[config.mk]
export PLATFORM = ihp-sg13g2
export DESIGN_NAME = eth_frame_recv
export DESIGN_NICKNAME = d
export VERILOG_FILES = /design/src/rtl/eth_recv_pkg.sv /design/src/rtl/eth_addr_match.sv /design/src/rtl/eth_frame_recv.sv
export SDC_FILE = /design/constraint.sdc
export NUM_CORES = 1
export LEC_CHECK = 0
export BUFFER_PORTS_ARGS = -buffer_cell sg13g2_buf_2
export CORE_MARGIN = 30
export CORE_UTILIZATION = 46
export DETAILED_ROUTE_END_ITERATION = 8
export GPL_ROUTABILITY_DRIVEN = 1
export HOLD_SLACK_MARGIN = 0.1
export PLACE_DENSITY = 0.62
export SYNTH_ARGS = -nofsm -noshare
export SYNTH_HDL_FRONTEND = slang
export SYNTH_HIERARCHICAL = 1
export SYNTH_SLANG_ARGS = --single-unit
[constraint.sdc]
create_clock -name clk -period 2.6 [get_ports clk]
set_clock_uncertainty 0.05 [all_clocks]
set_input_delay 0.26 -clock clk [delete_from_list [all_inputs] [get_ports clk]]
set_output_delay 0.26 -clock clk [all_outputs]
set_load 0.02 [all_outputs]
[src/rtl/eth_recv_pkg.sv]
// Shared types, octet constants and field lengths for the frame receiver.
package eth_recv_pkg;

    typedef enum logic [3:0] {
        StIdle,
        StPreamble,
        StSfd,
        StMacDst,
        StMacSrc,
        StLen,
        StPayload,
        StFcs,
        StReport
    } state_t;

    typedef enum logic [3:0] {
        ErrNone     = 4'd0,
        ErrPreamble = 4'd1,
        ErrSfd      = 4'd2,
        ErrAddr     = 4'd3,
        ErrLength   = 4'd4,
        ErrFcs      = 4'd5,
        ErrTimeout  = 4'd6
    } err_code_t;

    localparam logic [7:0]  PREAMBLE_OCTET = 8'hAA;
    localparam logic [7:0]  SFD_OCTET      = 8'hAB;
    localparam logic [47:0] BCAST_ADDR     = 48'hFF_FF_FF_FF_FF_FF;

    localparam int unsigned PREAMBLE_LEN = 7;
    localparam int unsigned SFD_LEN      = 1;
    localparam int unsigned MACDST_LEN   = 6;
    localparam int unsigned MACSRC_LEN   = 6;
    localparam int unsigned LEN_LEN      = 2;
    localparam int unsigned FCS_LEN      = 4;

    // Final check byte that brings the running modulo-256 sum back to zero.
    function automatic logic [7:0] fcs_expected(input logic [7:0] sum);
        return 8'h00 - sum;
    endfunction

    // True when cnt indexes the last byte of a field of length len.
    function automatic logic field_done(input logic [2:0] cnt, input int unsigned len);
        return cnt == 3'(len - 1);
    endfunction

endpackage

[src/rtl/eth_addr_match.sv]
// Combinational destination-address filter: promiscuous, table hit or broadcast.
module eth_addr_match
    import eth_recv_pkg::*;
#(
    parameter int unsigned               NUM_ADDRS    = 2,
    parameter logic [NUM_ADDRS*48-1:0]   ADDR_TABLE   = {48'h00_0a_95_9d_68_16,
                                                         48'h02_00_00_00_00_01},
    parameter bit                        ACCEPT_BCAST = 1'b1
) (
    input  logic [47:0] dest,
    input  logic        promisc,
    output logic        hit
);

    always_comb begin
        hit = promisc || (ACCEPT_BCAST && (dest == BCAST_ADDR));
        for (int unsigned i = 0; i < NUM_ADDRS; i++) begin
            if (dest == ADDR_TABLE[i*48 +: 48]) begin
                hit = 1'b1;
            end
        end
    end

endmodule

[src/rtl/eth_frame_recv.sv]
// Byte-serial frame receiver: preamble/SFD sync, address filter, length check,
// payload forwarding with one-cycle latency and an additive frame check.
module eth_frame_recv
    import eth_recv_pkg::*;
#(
    parameter int unsigned             NUM_ADDRS    = 2,
    parameter logic [NUM_ADDRS*48-1:0] ADDR_TABLE   = {48'h00_0a_95_9d_68_16,
                                                       48'h02_00_00_00_00_01},
    parameter bit                      ACCEPT_BCAST = 1'b1,
    parameter int unsigned             MAX_PAYLOAD  = 1500,
    parameter int unsigned             GAP_TIMEOUT  = 16
) (
    input  logic        clk,
    input  logic        rst,
    input  logic [7:0]  in_data,
    input  logic        in_vld,
    input  logic        promisc,
    output logic [7:0]  out_data,
    output logic        out_vld,
    output logic        out_last,
    output logic        sts_vld,
    output logic        sts_ok,
    output logic [3:0]  sts_code,
    output logic        busy,
    output logic [15:0] cnt_ok,
    output logic [15:0] cnt_err
);

    localparam logic [15:0] MAX_LEN  = 16'(MAX_PAYLOAD);
    localparam logic [15:0] GAP_LAST = 16'(GAP_TIMEOUT - 1);

    state_t      state_q;
    logic [2:0]  field_cnt_q;
    logic [39:0] dst_q;
    logic [7:0]  len_hi_q;
    logic [15:0] remain_q;
    logic [7:0]  sum_q;
    logic        match_q;
    logic        fcs_bad_q;
    logic [15:0] gap_q;
    logic [7:0]  out_data_q;
    logic        out_vld_q;
    logic        out_last_q;
    logic        sts_vld_q;
    logic        sts_ok_q;
    err_code_t   sts_code_q;
    logic [15:0] cnt_ok_q;
    logic [15:0] cnt_err_q;

    logic [47:0] dst_next;
    logic [15:0] len_next;
    logic [7:0]  sum_next;
    logic        addr_hit;
    logic        rpt_req;
    err_code_t   rpt_code;

    assign dst_next = {dst_q, in_data};
    assign len_next = {len_hi_q, in_data};
    assign sum_next = sum_q + in_data;

    eth_addr_match #(
        .NUM_ADDRS   (NUM_ADDRS),
        .ADDR_TABLE  (ADDR_TABLE),
        .ACCEPT_BCAST(ACCEPT_BCAST)
    ) u_addr_match (
        .dest   (dst_next),
        .promisc(promisc),
        .hit    (addr_hit)
    );

    // Every way a frame can end, timeout first since it needs no byte.
    always_comb begin
        rpt_req  = 1'b0;
        rpt_code = ErrNone;
        if (state_q != StIdle && state_q != StReport && !in_vld && gap_q == GAP_LAST) begin
            rpt_req  = 1'b1;
            rpt_code = ErrTimeout;
        end else if (in_vld) begin
            case (state_q)
                StPreamble: begin
                    if (in_data != PREAMBLE_OCTET) begin
                        rpt_req  = 1'b1;
                        rpt_code = ErrPreamble;
                    end
                end
                StSfd: begin
                    if (in_data != SFD_OCTET) begin
                        rpt_req  = 1'b1;
                        rpt_code = ErrSfd;
                    end
                end
                StLen: begin
                    if (field_done(field_cnt_q, LEN_LEN) &&
                        (len_next == 16'd0 || len_next > MAX_LEN)) begin
                        rpt_req  = 1'b1;
                        rpt_code = ErrLength;
                    end
                end
                StFcs: begin
                    if (field_done(field_cnt_q, FCS_LEN)) begin
                        rpt_req = 1'b1;
                        if (fcs_bad_q || in_data != fcs_expected(sum_q)) begin
                            rpt_code = ErrFcs;
                        end else if (!match_q) begin
                            rpt_code = ErrAddr;
                        end else begin
                            rpt_code = ErrNone;
                        end
                    end
                end
                default: ;
            endcase
        end
    end

    always_ff @(posedge clk) begin
        if (rst) begin
            state_q     <= StIdle;
            field_cnt_q <= '0;
            dst_q       <= '0;
            len_hi_q    <= '0;
            remain_q    <= '0;
            sum_q       <= '0;
            match_q     <= 1'b0;
            fcs_bad_q   <= 1'b0;
            gap_q       <= '0;
            out_data_q  <= '0;
            out_vld_q   <= 1'b0;
            out_last_q  <= 1'b0;
            sts_vld_q   <= 1'b0;
            sts_ok_q    <= 1'b0;
            sts_code_q  <= ErrNone;
            cnt_ok_q    <= '0;
            cnt_err_q   <= '0;
        end else begin
            out_vld_q  <= 1'b0;
            out_last_q <= 1'b0;
            sts_vld_q  <= 1'b0;
            sts_ok_q   <= 1'b0;
            sts_code_q <= ErrNone;
            if (rpt_req) begin
                state_q    <= StReport;
                gap_q      <= '0;
                sts_vld_q  <= 1'b1;
                sts_ok_q   <= (rpt_code == ErrNone);
                sts_code_q <= rpt_code;
                if (rpt_code == ErrNone) begin
                    if (cnt_ok_q != 16'hFFFF) cnt_ok_q <= cnt_ok_q + 16'd1;
                end else begin
                    if (cnt_err_q != 16'hFFFF) cnt_err_q <= cnt_err_q + 16'd1;
                end
            end else if (state_q == StReport) begin
                state_q     <= StIdle;
                field_cnt_q <= '0;
                sum_q       <= '0;
                len_hi_q    <= '0;
                remain_q    <= '0;
                match_q     <= 1'b0;
                fcs_bad_q   <= 1'b0;
                gap_q       <= '0;
            end else if (!in_vld) begin
                if (state_q != StIdle) gap_q <= gap_q + 16'd1;
            end else begin
                gap_q <= '0;
                case (state_q)
                    StIdle: begin
                        if (in_data == PREAMBLE_OCTET) begin
                            state_q     <= StPreamble;
                            field_cnt_q <= 3'd1;
                            sum_q       <= '0;
                            match_q     <= 1'b0;
                            fcs_bad_q   <= 1'b0;
                        end
                    end
                    StPreamble: begin
                        if (field_done(field_cnt_q, PREAMBLE_LEN)) begin
                            state_q     <= StSfd;
                            field_cnt_q <= '0;
                        end else begin
                            field_cnt_q <= field_cnt_q + 3'd1;
                        end
                    end
                    StSfd: begin
                        if (field_done(field_cnt_q, SFD_LEN)) begin
                            state_q     <= StMacDst;
                            field_cnt_q <= '0;
                        end else begin
                            field_cnt_q <= field_cnt_q + 3'd1;
                        end
                    end
                    StMacDst: begin
                        dst_q <= dst_next[39:0];
                        sum_q <= sum_next;
                        if (field_done(field_cnt_q, MACDST_LEN)) begin
                            match_q     <= addr_hit;
                            state_q     <= StMacSrc;
                            field_cnt_q <= '0;
                        end else begin
                            field_cnt_q <= field_cnt_q + 3'd1;
                        end
                    end
                    StMacSrc: begin
                        sum_q <= sum_next;
                        if (field_done(field_cnt_q, MACSRC_LEN)) begin
                            state_q     <= StLen;
                            field_cnt_q <= '0;
                        end else begin
                            field_cnt_q <= field_cnt_q + 3'd1;
                        end
                    end
                    StLen: begin
                        sum_q    <= sum_next;
                        len_hi_q <= in_data;
                        if (field_done(field_cnt_q, LEN_LEN)) begin
                            remain_q    <= len_next;
                            state_q     <= StPayload;
                            field_cnt_q <= '0;
                        end else begin
                            field_cnt_q <= field_cnt_q + 3'd1;
                        end
                    end
                    StPayload: begin
                        sum_q    <= sum_next;
                        remain_q <= remain_q - 16'd1;
                        // Missed frames are still parsed, just not forwarded.
                        if (match_q) begin
                            out_data_q <= in_data;
                            out_vld_q  <= 1'b1;
                            out_last_q <= (remain_q == 16'd1);
                        end
                        if (remain_q == 16'd1) begin
                            state_q     <= StFcs;
                            field_cnt_q <= '0;
                        end
                    end
                    StFcs: begin
                        if (in_data != 8'h00) fcs_bad_q <= 1'b1;
                        field_cnt_q <= field_cnt_q + 3'd1;
                    end
                    default: state_q <= StIdle;
                endcase
            end
        end
    end

    assign out_data = out_data_q;
    assign out_vld  = out_vld_q;
    assign out_last = out_last_q;
    assign sts_vld  = sts_vld_q;
    assign sts_ok   = sts_ok_q;
    assign sts_code = sts_code_q;
    assign busy     = (state_q != StIdle);
    assign cnt_ok   = cnt_ok_q;
    assign cnt_err  = cnt_err_q;

endmodule

### Word level (Yosys, flattened, before mapping)

Cells that the tools add are included.

| word-level totals | value |
|---|---|
| flip-flop bits (word level) | 145 |
| bits in read-only memories | 0 |
| RAM bits | 0 |
| memories kept | 0 |
| latch bits | 0 |

| operators by class | value |
|---|---|
| magnitude comparators | 1 |
| shift operators | 0 |
| equality and inequality tests | 44 |
| add/sub/neg operators | 7 |
| reductions and logical operators | 41 |
| bitwise operators | 7 |
| multipliers | 0 |
| mux-type cells | 60 |
| divide/modulo/power cells | 0 |

Operator list:

| operator | count |
|---|---|
| $add 16x1->16 const B | 3 |
| $eq 48x36->1 const B | 1 |
| $eq 48x42->1 const B | 1 |
| $eq 48x48->1 const B | 1 |
| $mux 16 | 3 |
| $mux 8 | 6 |
| $mux 4 | 10 |
| $mux 3 | 13 |
| $ne 16x16->1 const B | 2 |
| $ne 4x4->1 const B | 8 |
| $pmux 16 s2 | 1 |
| $pmux 4 s8 | 1 |
| $pmux 3 s7 | 1 |
| $reduce_and 5->1 | 4 |
| $mux 1 | 18 |
| $ne 3x3->1 const B | 6 |
| $reduce_and 9->1 | 2 |
| $eq 16x1->1 const B | 1 |
| $eq 16x4->1 const B | 1 |
| $eq 4x3->1 const B | 4 |
| $gt 16x11->1 const B | 1 |
| $logic_not 16->1 | 1 |
| $ne 8x8->1 const B | 2 |
| $pmux 8 s2 | 1 |
| 34 further kinds | 68 |

### Logic depth before layout (Yosys ltp)

Gate-level depths: netlist of run 1.

| logic depth | value |
|---|---|
| depth in word-level cells | 11 |
| depth in mapped cells | 12 |
| mapped depth without buffers | 8 |

### Hierarchy

Netlist of run 1, hierarchy kept.

By module, submodules not included:

| module | area an instance (um^2) | cells each | seq. area each (um^2) | times used |
|---|---|---|---|---|
| eth_frame_recv | 15392.6 | 1014 | 7054.4 | 1 |
| eth_addr_match | 493.5 | 40 | 0.0 | 1 |

### Worst setup path before layout of run 1

OpenSTA, ideal clock, no wires.

| timing path | value |
|---|---|
| kind | input -> register |
| start point | in in_data[0] |
| end point | reg cnt_err_q[12] (netlist: cnt_err[12]) |
| required time | 2.426 ns |
| arrival | 1.565 ns |
| setup time | 0.124 ns |
| path slack | 0.860 ns |
| cell stages on the path | 10 |
| path through | buf_4 -> or4_2 -> nor3_2 -> a221oi_1 -> nor4_2 -> nor2_2 -> a221oi_1 -> buf_2 -> nand3_1 -> a21oi_2 |

| between the ends | value |
|---|---|
| cells in the longest elaborated chain, start to end | 10 |

RTL lines:

| item | RTL line | RTL |
|---|---|---|
| start, declared | eth_frame_recv.sv:15 | `input logic [7:0] in_data,` |
| $gt 16x11->1 (tied with other cells) | eth_frame_recv.sv:94 | `(len_next == 16'd0 \|\| len_next > MAX_LEN)) begin` |
| $logic_or 1x1->1 (on tied branches) | eth_frame_recv.sv:94, eth_frame_recv.sv:102 |  |
| $logic_and 1x1->1 or $mux 3 (tied branches) | eth_frame_recv.sv:93, eth_frame_recv.sv:102 |  |
| $mux 3 (on tied branches) | eth_frame_recv.sv:93, eth_frame_recv.sv:100 |  |
| $pmux 3 s4 | eth_frame_recv.sv:79 | `case (state_q)` |
| $mux 3 | eth_frame_recv.sv:78 | `end else if (in_vld) begin` |
| $mux 3 | eth_frame_recv.sv:75 | `if (state_q != StIdle && state_q != StReport && !in_vld && gap_q == GAP_LAST) begin` |
| $logic_not 4->1 | eth_frame_recv.sv:147 | `if (rpt_code == ErrNone) begin` |
| $not 1->1 (no line) | - |  |
| $reduce_and 3->1 (no line) * | - |  |
| end signal, assigned | eth_frame_recv.sv:150 | `if (cnt_err_q != 16'hFFFF) cnt_err_q <= cnt_err_q + 16'd1;` |
| end, declared | eth_frame_recv.sv:48 | `logic [15:0] cnt_err_q;` |

Mark *: on every way between the ends. The rest lies on a longest branch, timed or not.
A chain may end at the register's enable or synchronous reset.

### Worst setup path after layout of run 1

| timing path | value |
|---|---|
| start point | in in_data[1] |
| end point | reg remain_q[13] |

| between the ends | value |
|---|---|
| cells in the longest elaborated chain, start to end | 9 |

RTL lines:

| item | RTL line | RTL |
|---|---|---|
| $gt 16x11->1 or $logic_not 16->1 (tied branches) | eth_frame_recv.sv:94 |  |
| $logic_or 1x1->1 | eth_frame_recv.sv:94 |  |
| $logic_and 1x1->1 | eth_frame_recv.sv:93 | `if (field_done(field_cnt_q, LEN_LEN) &&` |
| $mux 1 | eth_frame_recv.sv:93 |  |
| $pmux 1 s4 * | eth_frame_recv.sv:79 |  |
| $mux 1 * | eth_frame_recv.sv:78 |  |
| $mux 1 * | eth_frame_recv.sv:75 |  |
| $not 1->1 (no line) * | - |  |
| $reduce_and 4->1 (no line) * | - |  |
| end signal, assigned | eth_frame_recv.sv:215 | `remain_q <= len_next;` |
| end signal, assigned | eth_frame_recv.sv:224 | `remain_q <= remain_q - 16'd1;` |
| end, declared | eth_frame_recv.sv:36 | `logic [15:0] remain_q;` |

Marks and branches as above.

==> impl_metrics.tcl, run 1 <==
set metrics [dict create \
    status "finished, violations left" \
    failed_checks "max-fanout violations" \
    synth_comb_area_leader "simple AND/OR/NAND/NOR gates" \
    hold_viol 0 \
    final_util_pct 54.7 \
    ant_nets 0 \
    drv_slew 0 \
    worst_ir_drop_vdd_mv 7.32 \
    cts-buffers-inserted 49 \
    fmax_mhz 434 \
    grt_use_total_pct 6.96 \
    yosys_warnings 4 \
    setup_viol 0 \
    grt_overflow 0 \
    post_cts_resized 0 \
    drv_fanout 1 \
    firstDrtPassIters 4 \
    areaGrowthSynthToFinish_pct 18.1 \
    critPathSlowestCell "dlygate4sd3_1" \
    ios 61 \
    layout_min_cycle_time_ps 2300 \
    place_hpwl_mm 24.2 \
    path_max_fanout 8 \
    routed_wl_mm 31.8 \
    critical_path.cell_chain "dlygate4sd3_1 -> buf_2 -> buf_2 -> nand4_1 -> nor3_2 -> nand2_2 -> a21o_2 -> nor4_2 -> buf_1 -> buf_1 -> nand2_1 -> nand3_1 -> o21ai_1" \
    initialDrtViolationCount 409 \
    core_mm2 0.0343 \
    drive_gt1_share_pct 11.1 \
    power_leakage_nw 1050 \
    drt-metal2-wl_mm 16.4 \
    pre_cts_slack_ps 303 \
    wl_metal3_mm 14.3 \
    vias 7813 \
    grt_max_degree 17 \
    arrival_ps 2500 \
    wire_per_inst_um 24.0 \
    clk_path_buf_depth 3 \
    synthMuxAreaShare_pct 0.685 \
    cts_root_buffer "buf_8" \
    crit_type "in2reg" \
    powerDensity_mw_per_mm2 326 \
    nets 1322 \
    hp-class "in2reg" \
    crit_path_end_kind "flip-flop" \
    n_fill_cell 1978 \
    portBuffers 59 \
    num_antenna_cells 0 \
    drc 0 \
    start_util_pct 46.3 \
    multi_input_area_mm2 0.00763 \
    synthXorXnorAreaFrac_pct 4.57 \
    grt_pass1_vias 7866 \
    avgViaCountPerCell 5.90 \
    clk_pin_slew_ps 20 \
    rsz0062_at_grt "no" \
    synth-compound-area-share_pct 13.0 \
    synth-seq-cells 144 \
    n_tap_cell 0 \
    die_x_um 246 \
    finalPower_mw 6.11 \
    cts.sinks 144 \
    seq_area_frac_synth_pct 44.4 \
    die_h_um 246 \
    dr_wl_metal4_mm 1.06 \
    synthFlopType "dfrbpq_1" \
    netlist-cell-type-count 42 \
    die_area_mm2 0.0604 \
    syn_area_mm2 0.0159 \
    post_synth_inst_count 1054 \
    ff_latch_area_mm2 0.00705 \
    worstSetupStartpointType "input pin" \
    clock_latency_ps 370 \
    max-slew-margin-rel_pct 84.2 \
    gp_congestion 0.494 \
    std_cell_rows 49 \
    final.setup.worst_slack_ps 298 \
    htreeDepth 5 \
    synth_simple_gate_area_share_pct 29.7 \
    cts_tree "built" \
    grt_pass1_wl_mm 50.7 \
    highest_layer "Metal4" \
    cp.required_ps 2800 \
    worst_slew_pin_slew_ps 396 \
    critPathMaxStageDelay_ps 340 \
    final.setup.tns_ps 0 \
    maxCapViolations 0 \
    period_share_pct 88.5 \
    antenna_found_initial 0 \
    syn_area_per_cell_um2 15.1 \
]
==> final cells by class <==
class,instances,share of cell area (%)
Multi-Input combinational cell,787,40.7
Inverter,36,1.04
Timing Repair Buffer,147,6.61
Clock buffer,49,8.02
Sequential cell,144,37.6
Tie cell,145,5.61
Clock inverter,16,0.464
==> metal layers <==
layer,track usage (%),up-vias
Metal5,0,-
Metal4,0.199,0
Metal3,11.3,175
Metal2,16.9,3524
Metal1,-,4114
==> flip-flops by register name, indices dropped and copies added (netlist names), 3 cells and up <==
register	flops
state_q	4
dst_q	40
cnt_err	16
len_hi_q	8
remain_q	16
gap_q	16
cnt_ok	16
out_data	8
sum_q	8
sts_code	3
field_cnt_q	3
==> power by group <==
part,internal (mW),total [mW],switching (mW)
Clock,1.84,2.66,0.818
Combinational,0.131,0.397,0.266
Sequential,3.03,3.05,0.0199
Total,5.01,6.11,1.10
==> placed cells by master, fill, tap and decap left out, types with 2 or more instances in the layout <==
cell	netlist	final
nand2_1	172	172
dfrbpq_1	144	144
tiehi	1	144
a21oi_1	108	108
nor2_1	108	108
buf_1	47	79
buf_2	11	61
o21ai_1	60	60
inv_1	36	52
nand3_1	39	39
nand4_1	35	35
buf_8	11	33
xor2_1	27	27
nor3_1	24	24
xnor2_1	23	23
nand2b_1	21	21
a22oi_1	21	21
and2_1	17	17
nor4_1	16	16
buf_16	2	16
nor4_2	15	15
a221oi_1	13	13
nor2b_1	11	11
or4_1	8	8
and4_1	8	8
or2_1	8	8
or3_1	7	7
a21o_1	7	7
dlygate4sd3_1	0	7
nor3_2	6	6
and3_1	6	6
mux2_1	6	6
nor2_2	6	6
nand3b_1	5	5
nand2_2	3	3
a21oi_2	2	2
==> Yosys cell counts (23+ instances only) <==
cell / number / share of area, %
nand2_1: 172 / 7.9
xor2_1: 27 / 2.5
o21ai_1: 60 / 3.4
nand3_1: 39 / 2.2
nor2_1: 108 / 4.9
a21oi_1: 108 / 6.2
buf_1: 47 / 2.1
nor3_1: 24 / 1.4
inv_1: 36 / 1.2
xnor2_1: 23 / 2.1
nand4_1: 35 / 2.4
dfrbpq_1: 144 / 44
==> critical path: cells and delay by family <==
| kind | cells | cell delay (ps) |
|---|---|---|
| buffers and inverters | 5 | 1030 |
| AND/OR/NAND/NOR | 6 | 980 |
| AO/OA/AOI/OAI | 2 | 220 |
==> stage by stage <==
| stage | hold slack [ps] | cell area (um^2) | instances |
|---|---|---|---|
| after floorplan | 216 | 16900 | 1197 |
| after global placement | 233 | 17100 | 1252 |
| after detailed placement | 236 | 17100 | 1252 |
| after CTS | 126 | 18800 | 1324 |
| after global routing | 120 | 18800 | 1324 |
| final | 147 | 18800 | 1324 |
==> path summary, 6_finish.rpt <==
check             cells past startpoint           end         start  slack, ps
setup / recovery                     13  remain_q[13]    in_data[1]        300
setup reg to reg                     10     cnt_ok[6]    state_q[2]        480
hold / removal                        3   len_hi_q[7]    in_data[7]        150
hold reg to reg                       2  remain_q[12]  remain_q[12]        230
==> logic make-up after synthesis <==
| family | count (synthesis) |
|---|---|
| compound gates | 212 |
| xor+xnor | 50 |
| buf+inv | 121 |
| flops | 144 |
| mux | 6 |
| other cells | 2 |
| simple gates | 519 |
==> timing repair <==
action                                 in CTS  in global routing
endpoints found under the hold margin       9                  0
hold buffers                                7                  0
setup buffers                               0                  0
Power figures use the tool's default switching activity.
==> run 2: changes to the inputs <==
--- a/config.mk
+++ b/config.mk
@@ -6,7 +6,7 @@
 export NUM_CORES = 1
 export LEC_CHECK = 0
 export BUFFER_PORTS_ARGS = -buffer_cell sg13g2_buf_2
-export CORE_MARGIN = 30
+export CORE_MARGIN = 17
 export CORE_UTILIZATION = 46
 export DETAILED_ROUTE_END_ITERATION = 8
 export GPL_ROUTABILITY_DRIVEN = 1
==> impl_metrics.tcl, run 2 (synthesis gave the netlist of run 1 again) <==
set metrics [dict create \
    status "finished, violations left" \
    failed_checks "max-fanout violations" \
    hp-class "in2reg" \
    clk_pin_slew_ps 30 \
    wl_metal3_mm 14.7 \
    cts-buffers-inserted 49 \
    hold_viol 0 \
    cp_num_buf_inv 1 \
    place_hpwl_mm 24.6 \
    maxCapViolations 0 \
    crit_type "reg2reg" \
    ff2ff_path_depth 9 \
    grt_overflow 0 \
    gp_congestion 0.464 \
    die_h_um 220 \
    routed_wl_mm 31.9 \
    largest_register_ffs 40 \
    drv_slew 0 \
    drive_gt1_share_pct 11.3 \
    layout_min_cycle_time_ps 2270 \
    arrival_ps 2460 \
    final_cell_mix "172 x nand2_1, 144 x dfrbpq_1, 144 x tiehi, 108 x a21oi_1, 108 x nor2_1" \
    grt_pass1_wl_mm 51.1 \
    final.setup.tns_ps 0 \
    portBuffers 59 \
    worst_ir_drop_vdd_mv 22.0 \
    rsz0062_at_grt "no" \
    largest-register "dst_q" \
    die_x_um 220 \
    rr_startpoint "sum_q[1]" \
    cp.required_ps 2790 \
    firstDrtPassIters 5 \
    cts_tree "built" \
    powerDensity_mw_per_mm2 327 \
    grt_use_total_pct 8.97 \
    grt_pass1_vias 7852 \
    cts.sinks 144 \
    drc 0 \
    postCtsSetupRepairBufs 0 \
    hp-start "in_data[6]" \
    pre_cts_slack_ps 368 \
    drv_fanout 1 \
    drt-metal2-wl_mm 16.4 \
    die_area_mm2 0.0483 \
    worstSetupStartpointType "flip-flop" \
    areaGrowthSynthToFinish_pct 17.3 \
    min_to "len_hi_q[6]" \
    path_max_fanout 7 \
    initialDrtViolationCount 459 \
    start_util_pct 47.3 \
    core_mm2 0.0336 \
    max-slew-margin-rel_pct 83.4 \
    nets 1312 \
    dr_wl_metal4_um 809 \
    grt_max_degree 17 \
    crit_path_end_kind "flip-flop" \
    critical_path.cell_chain "buf_1 -> nor4_2 -> xnor2_1 -> a221oi_1 -> or4_1 -> o21ai_1 -> a221oi_1 -> nand3_1 -> a21oi_2" \
    wire_per_inst_um 24.3 \
    antenna_found_initial 0 \
    r2r_setup_slack_ps 330 \
    ios 61 \
    critPathTopFamily "compound AO/OA/AOI/OAI gates" \
    worst_slew_pin_slew_ps 417 \
    clock_latency_ps 370 \
    critPathMaxStageDelay_ps 390 \
    clk_path_buf_depth 3 \
    std_cell_rows 48 \
    final.setup.worst_slack_ps 331 \
    vias 7735 \
    post_cts_resized 0 \
    cpMostUsedCell "a221oi_1" \
    power_leakage_nw 1020 \
    num_antenna_cells 0 \
    critPathSlowestCell "a221oi_1" \
    htreeDepth 5 \
    avgViaCountPerCell 5.89 \
    setup_viol 0 \
    holdPathStages 3 \
    cts_root_buffer "buf_8" \
    ctsHoldBuffers 1 \
    ant_nets 0 \
    final_common_cell "nand2_1" \
    rr_endpoint "cnt_err[12]" \
    period_share_pct 87.3 \
    n_tap_cell 0 \
    fmax_mhz 441 \
    finalPower_mw 6.10 \
    holdWs_ps 150 \
]
run 2: routing by layer:
layer / part of all wire (%) / GRT usage, %
Metal5: 0 / 0
Metal3: 46 / 14.9
Metal4: 2.5 / 0
Metal2: 51 / 21.7
run 2: final cells by class:
class	count	area, um^2
fillers	1898	15000
multi-input cells	787	7630
flip-flops and latches	144	7050
clock buffers	49	1500
repair buffers	137	1120
tie cells	145	1050
inverters	36	196
clock inverters	16	87.1
run 2: worst max-delay path by stage:
| stage | from | to | slack, ps | depth (start not counted) |
|---|---|---|---|---|
| after floorplan | in_data[0] | cnt_err[12] | 860 | 10 |
| after global placement | sum_q[1] | cnt_err[13] | 430 | 9 |
| after detailed placement | sum_q[1] | cnt_err[12] | 370 | 9 |
| after CTS | sum_q[1] | cnt_err[12] | 360 | 9 |
| after global routing | sum_q[1] | cnt_err[13] | 210 | 9 |
| final | sum_q[1] | cnt_err[12] | 330 | 9 |
run 2: where the power goes:
part / switching, mW / internal, mW
clock: 0.807 / 1.84
sequential: 0.0201 / 3.03
combinational: 0.268 / 0.125
run 2: stage by stage:
step	utilization [%]	area [um^2]	instances
floorplan	-	16900	1197
global placement	50.7	17000	1248
detailed placement	50.7	17000	1248
CTS	55.4	18600	1314
global route	55.4	18600	1314
finish	55.4	18600	1314
run 2: worst min-delay path, cell delays in order:
cell,delay (ps)
buf_2,110
nand4_1,80
a21oi_1,70
==> run 3: changes to the inputs <==
--- a/config.mk
+++ b/config.mk
@@ -5,6 +5,7 @@
 export SDC_FILE = /design/constraint.sdc
 export NUM_CORES = 1
 export LEC_CHECK = 0
+export ABC_CLOCK_PERIOD_IN_PS = 2600
 export BUFFER_PORTS_ARGS = -buffer_cell sg13g2_buf_2
 export CORE_MARGIN = 17
 export CORE_UTILIZATION = 46
@@ -12,7 +13,7 @@
 export GPL_ROUTABILITY_DRIVEN = 1
 export HOLD_SLACK_MARGIN = 0.1
 export PLACE_DENSITY = 0.62
+export REMOVE_ABC_BUFFERS = 1
 export SYNTH_ARGS = -nofsm -noshare
 export SYNTH_HDL_FRONTEND = slang
-export SYNTH_HIERARCHICAL = 1
 export SYNTH_SLANG_ARGS = --single-unit
==> impl_metrics.tcl, run 3 <==
set metrics [dict create \
    status "finished, violations left" \
    failed_checks "max-fanout violations" \
    cts-buffers-inserted 49 \
    fin_cells 1288 \
    htreeDepth 5 \
    seq_area_frac_synth_pct 46.0 \
    grt_pass1_vias 7831 \
    syn_area_per_cell_um2 15.0 \
    largest_register_ffs 40 \
    finalPower_mw 6.16 \
    maxCapViolations 0 \
    cts_root_buffer "buf_8" \
    yosysTopAreaCellShare_pct 46.0 \
    largest-register "dst_q" \
    grt_max_degree 17 \
    clock_latency_ps 370 \
    n_tap_cell 0 \
    crit_type "in2reg" \
    areaGrowthSynthToFinish_pct 19.4 \
    grt_pass1_wl_mm 48.9 \
    power_leakage_nw 951 \
    gp_congestion 0.513 \
    placed_area_mm2 0.0167 \
    period_share_pct 85.1 \
    clk_path_buf_depth 3 \
    grt_use_total_pct 8.73 \
    synth-seq-cells 144 \
    ios 61 \
    syn_area_mm2 0.0153 \
    core_mm2 0.0323 \
    drive_gt1_share_pct 9.86 \
    std_cell_rows 47 \
    final.setup.tns_ps 0 \
    wire_per_inst_um 23.3 \
    path_max_fanout 8 \
    worstSetupStartpointType "input pin" \
    antenna_found_initial 0 \
    synth_simple_gate_area_share_pct 28.5 \
    synth_comb_area_leader "simple AND/OR/NAND/NOR gates" \
    cts_tree "built" \
    hold_viol 0 \
    dp_cells 1219 \
    grt_overflow 0 \
    vias 7451 \
    num_antenna_cells 0 \
    start_util_pct 47.4 \
    hp-class "in2reg" \
    final_area_mm2 0.0183 \
    layout_min_cycle_time_ps 2210 \
    post_cts_resized 0 \
    synthXorXnorAreaFrac_pct 4.07 \
    fmax_mhz 452 \
    die_area_mm2 0.0469 \
    netlist-cell-type-count 38 \
    final_cell_mix "155 x nand2_1, 144 x dfrbpq_1, 144 x tiehi, 109 x a21oi_1, 102 x nor2_1" \
    drc 0 \
    place_hpwl_mm 23.2 \
    final_common_cell "nand2_1" \
    synthFlopType "dfrbpq_1" \
    synth.top_cells.by_count "155 x nand2_1, 144 x dfrbpq_1, 109 x a21oi_1, 102 x nor2_1, 58 x buf_1" \
    yosys_warnings 1 \
    portBuffers 59 \
    synthMostInstantiatedCell "nand2_1" \
    arrival_ps 2400 \
    powerDensity_mw_per_mm2 337 \
    nets 1286 \
    yosys.area.top_type "dfrbpq_1" \
    rsz0062_at_grt "no" \
    synth-compound-area-share_pct 12.6 \
    worst_slew_pin_slew_ps 553 \
    avgViaCountPerCell 5.78 \
    cts.sinks 144 \
    drv_fanout 1 \
    firstDrtPassIters 5 \
    synthMuxAreaShare_pct 2.13 \
    die_x_um 217 \
    ant_nets 0 \
    crit_path_end_kind "flip-flop" \
    drv_slew 0 \
    initialDrtViolationCount 354 \
    worst_ir_drop_vdd_mv 23.6 \
    setup_viol 0 \
    n_fill_cell 1849 \
    postCtsSetupRepairBufs 0 \
    routed_wl_mm 30.0 \
    clk_pin_slew_ps 30 \
    post_synth_inst_count 1024 \
    max-slew-margin-rel_pct 78.0 \
    cp.required_ps 2780 \
    die_h_um 217 \
    netlist_top_cells_area "dfrbpq_1 46%, nand2_1 7.3%, a21oi_1 6.4%, nor2_1 4.8%, o21ai_1 3.3%" \
]
[run 3: cell families (layout without fill, tap and decap cells)]
kind of cell,Yosys count,count (layout)
AND/OR/NAND/NOR,501,501
AO/OA/AOI/OAI,201,201
flip-flops,144,144
buffers and inverters,115,236
XOR/XNOR,43,43
multiplexers,18,18
other,2,145
[run 3: per-layer routing]
layer / GRT usage (%) / vias to the layer above / routed length [um]
Metal4: 0 / 2 / 527
Metal5: 0 / - / 8
Metal1: - / 3984 / -
Metal3: 14.7 / 101 / 14000
Metal2: 20.9 / 3364 / 15500
[run 3: report_power, final]
group          internal [mW]  total (mW)  switching (mW)
registers               3.05        3.07          0.0223
clock network           1.84        2.65           0.809
logic                  0.142       0.443           0.301
[run 3: path summary, 6_finish.rpt]
| path | start | to | slack (ps) | cells past startpoint |
|---|---|---|---|---|
| max reg2reg | state_q[3] | dst_q[27] | 530 | 9 |
| min | in_data[5] | dst_q[5] | 120 | 3 |
| min reg2reg | out_data[2] | out_data[2] | 250 | 2 |
| max | in_data[7] | remain_q[13] | 390 | 11 |
[run 3: critical path: stages]
cell	delay, ps
dlygate4sd3_1	360
buf_2	120
buf_1	190
nand3_1	100
or4_1	220
a22oi_1	130
nand4_1	190
a21oi_2	210
nand3_1	340
buf_1	170
o21ai_1	110
[run 3: layout make-up]
type | instances | area, um^2 | share of cell area, %
Multi-Input combinational cell | 763 | 7260 | 39.6
Sequential cell | 144 | 7050 | 38.5
Clock buffer | 49 | 1500 | 8.21
Timing Repair Buffer | 144 | 1210 | 6.62
Tie cell | 145 | 1050 | 5.75
Inverter | 27 | 147 | 0.803
Clock inverter | 16 | 87.1 | 0.476
[run 3: repair_timing]
action / 4_1_cts / 5_1_grt
hold buffers: 4 / 0
setup endpoints to repair: 0 / 0
hold endpoints to repair: 5 / 0
[run 3: stage by stage]
stage | util [%] | hold WS (ps) | worst slack [ps]
after floorplan | - | 226 | 621
after global routing | 56.7 | 117 | 212
final | 56.7 | 121 | 387
after global placement | 51.5 | 235 | 329
after CTS | 56.7 | 111 | 406
after detailed placement | 51.5 | 245 | 361
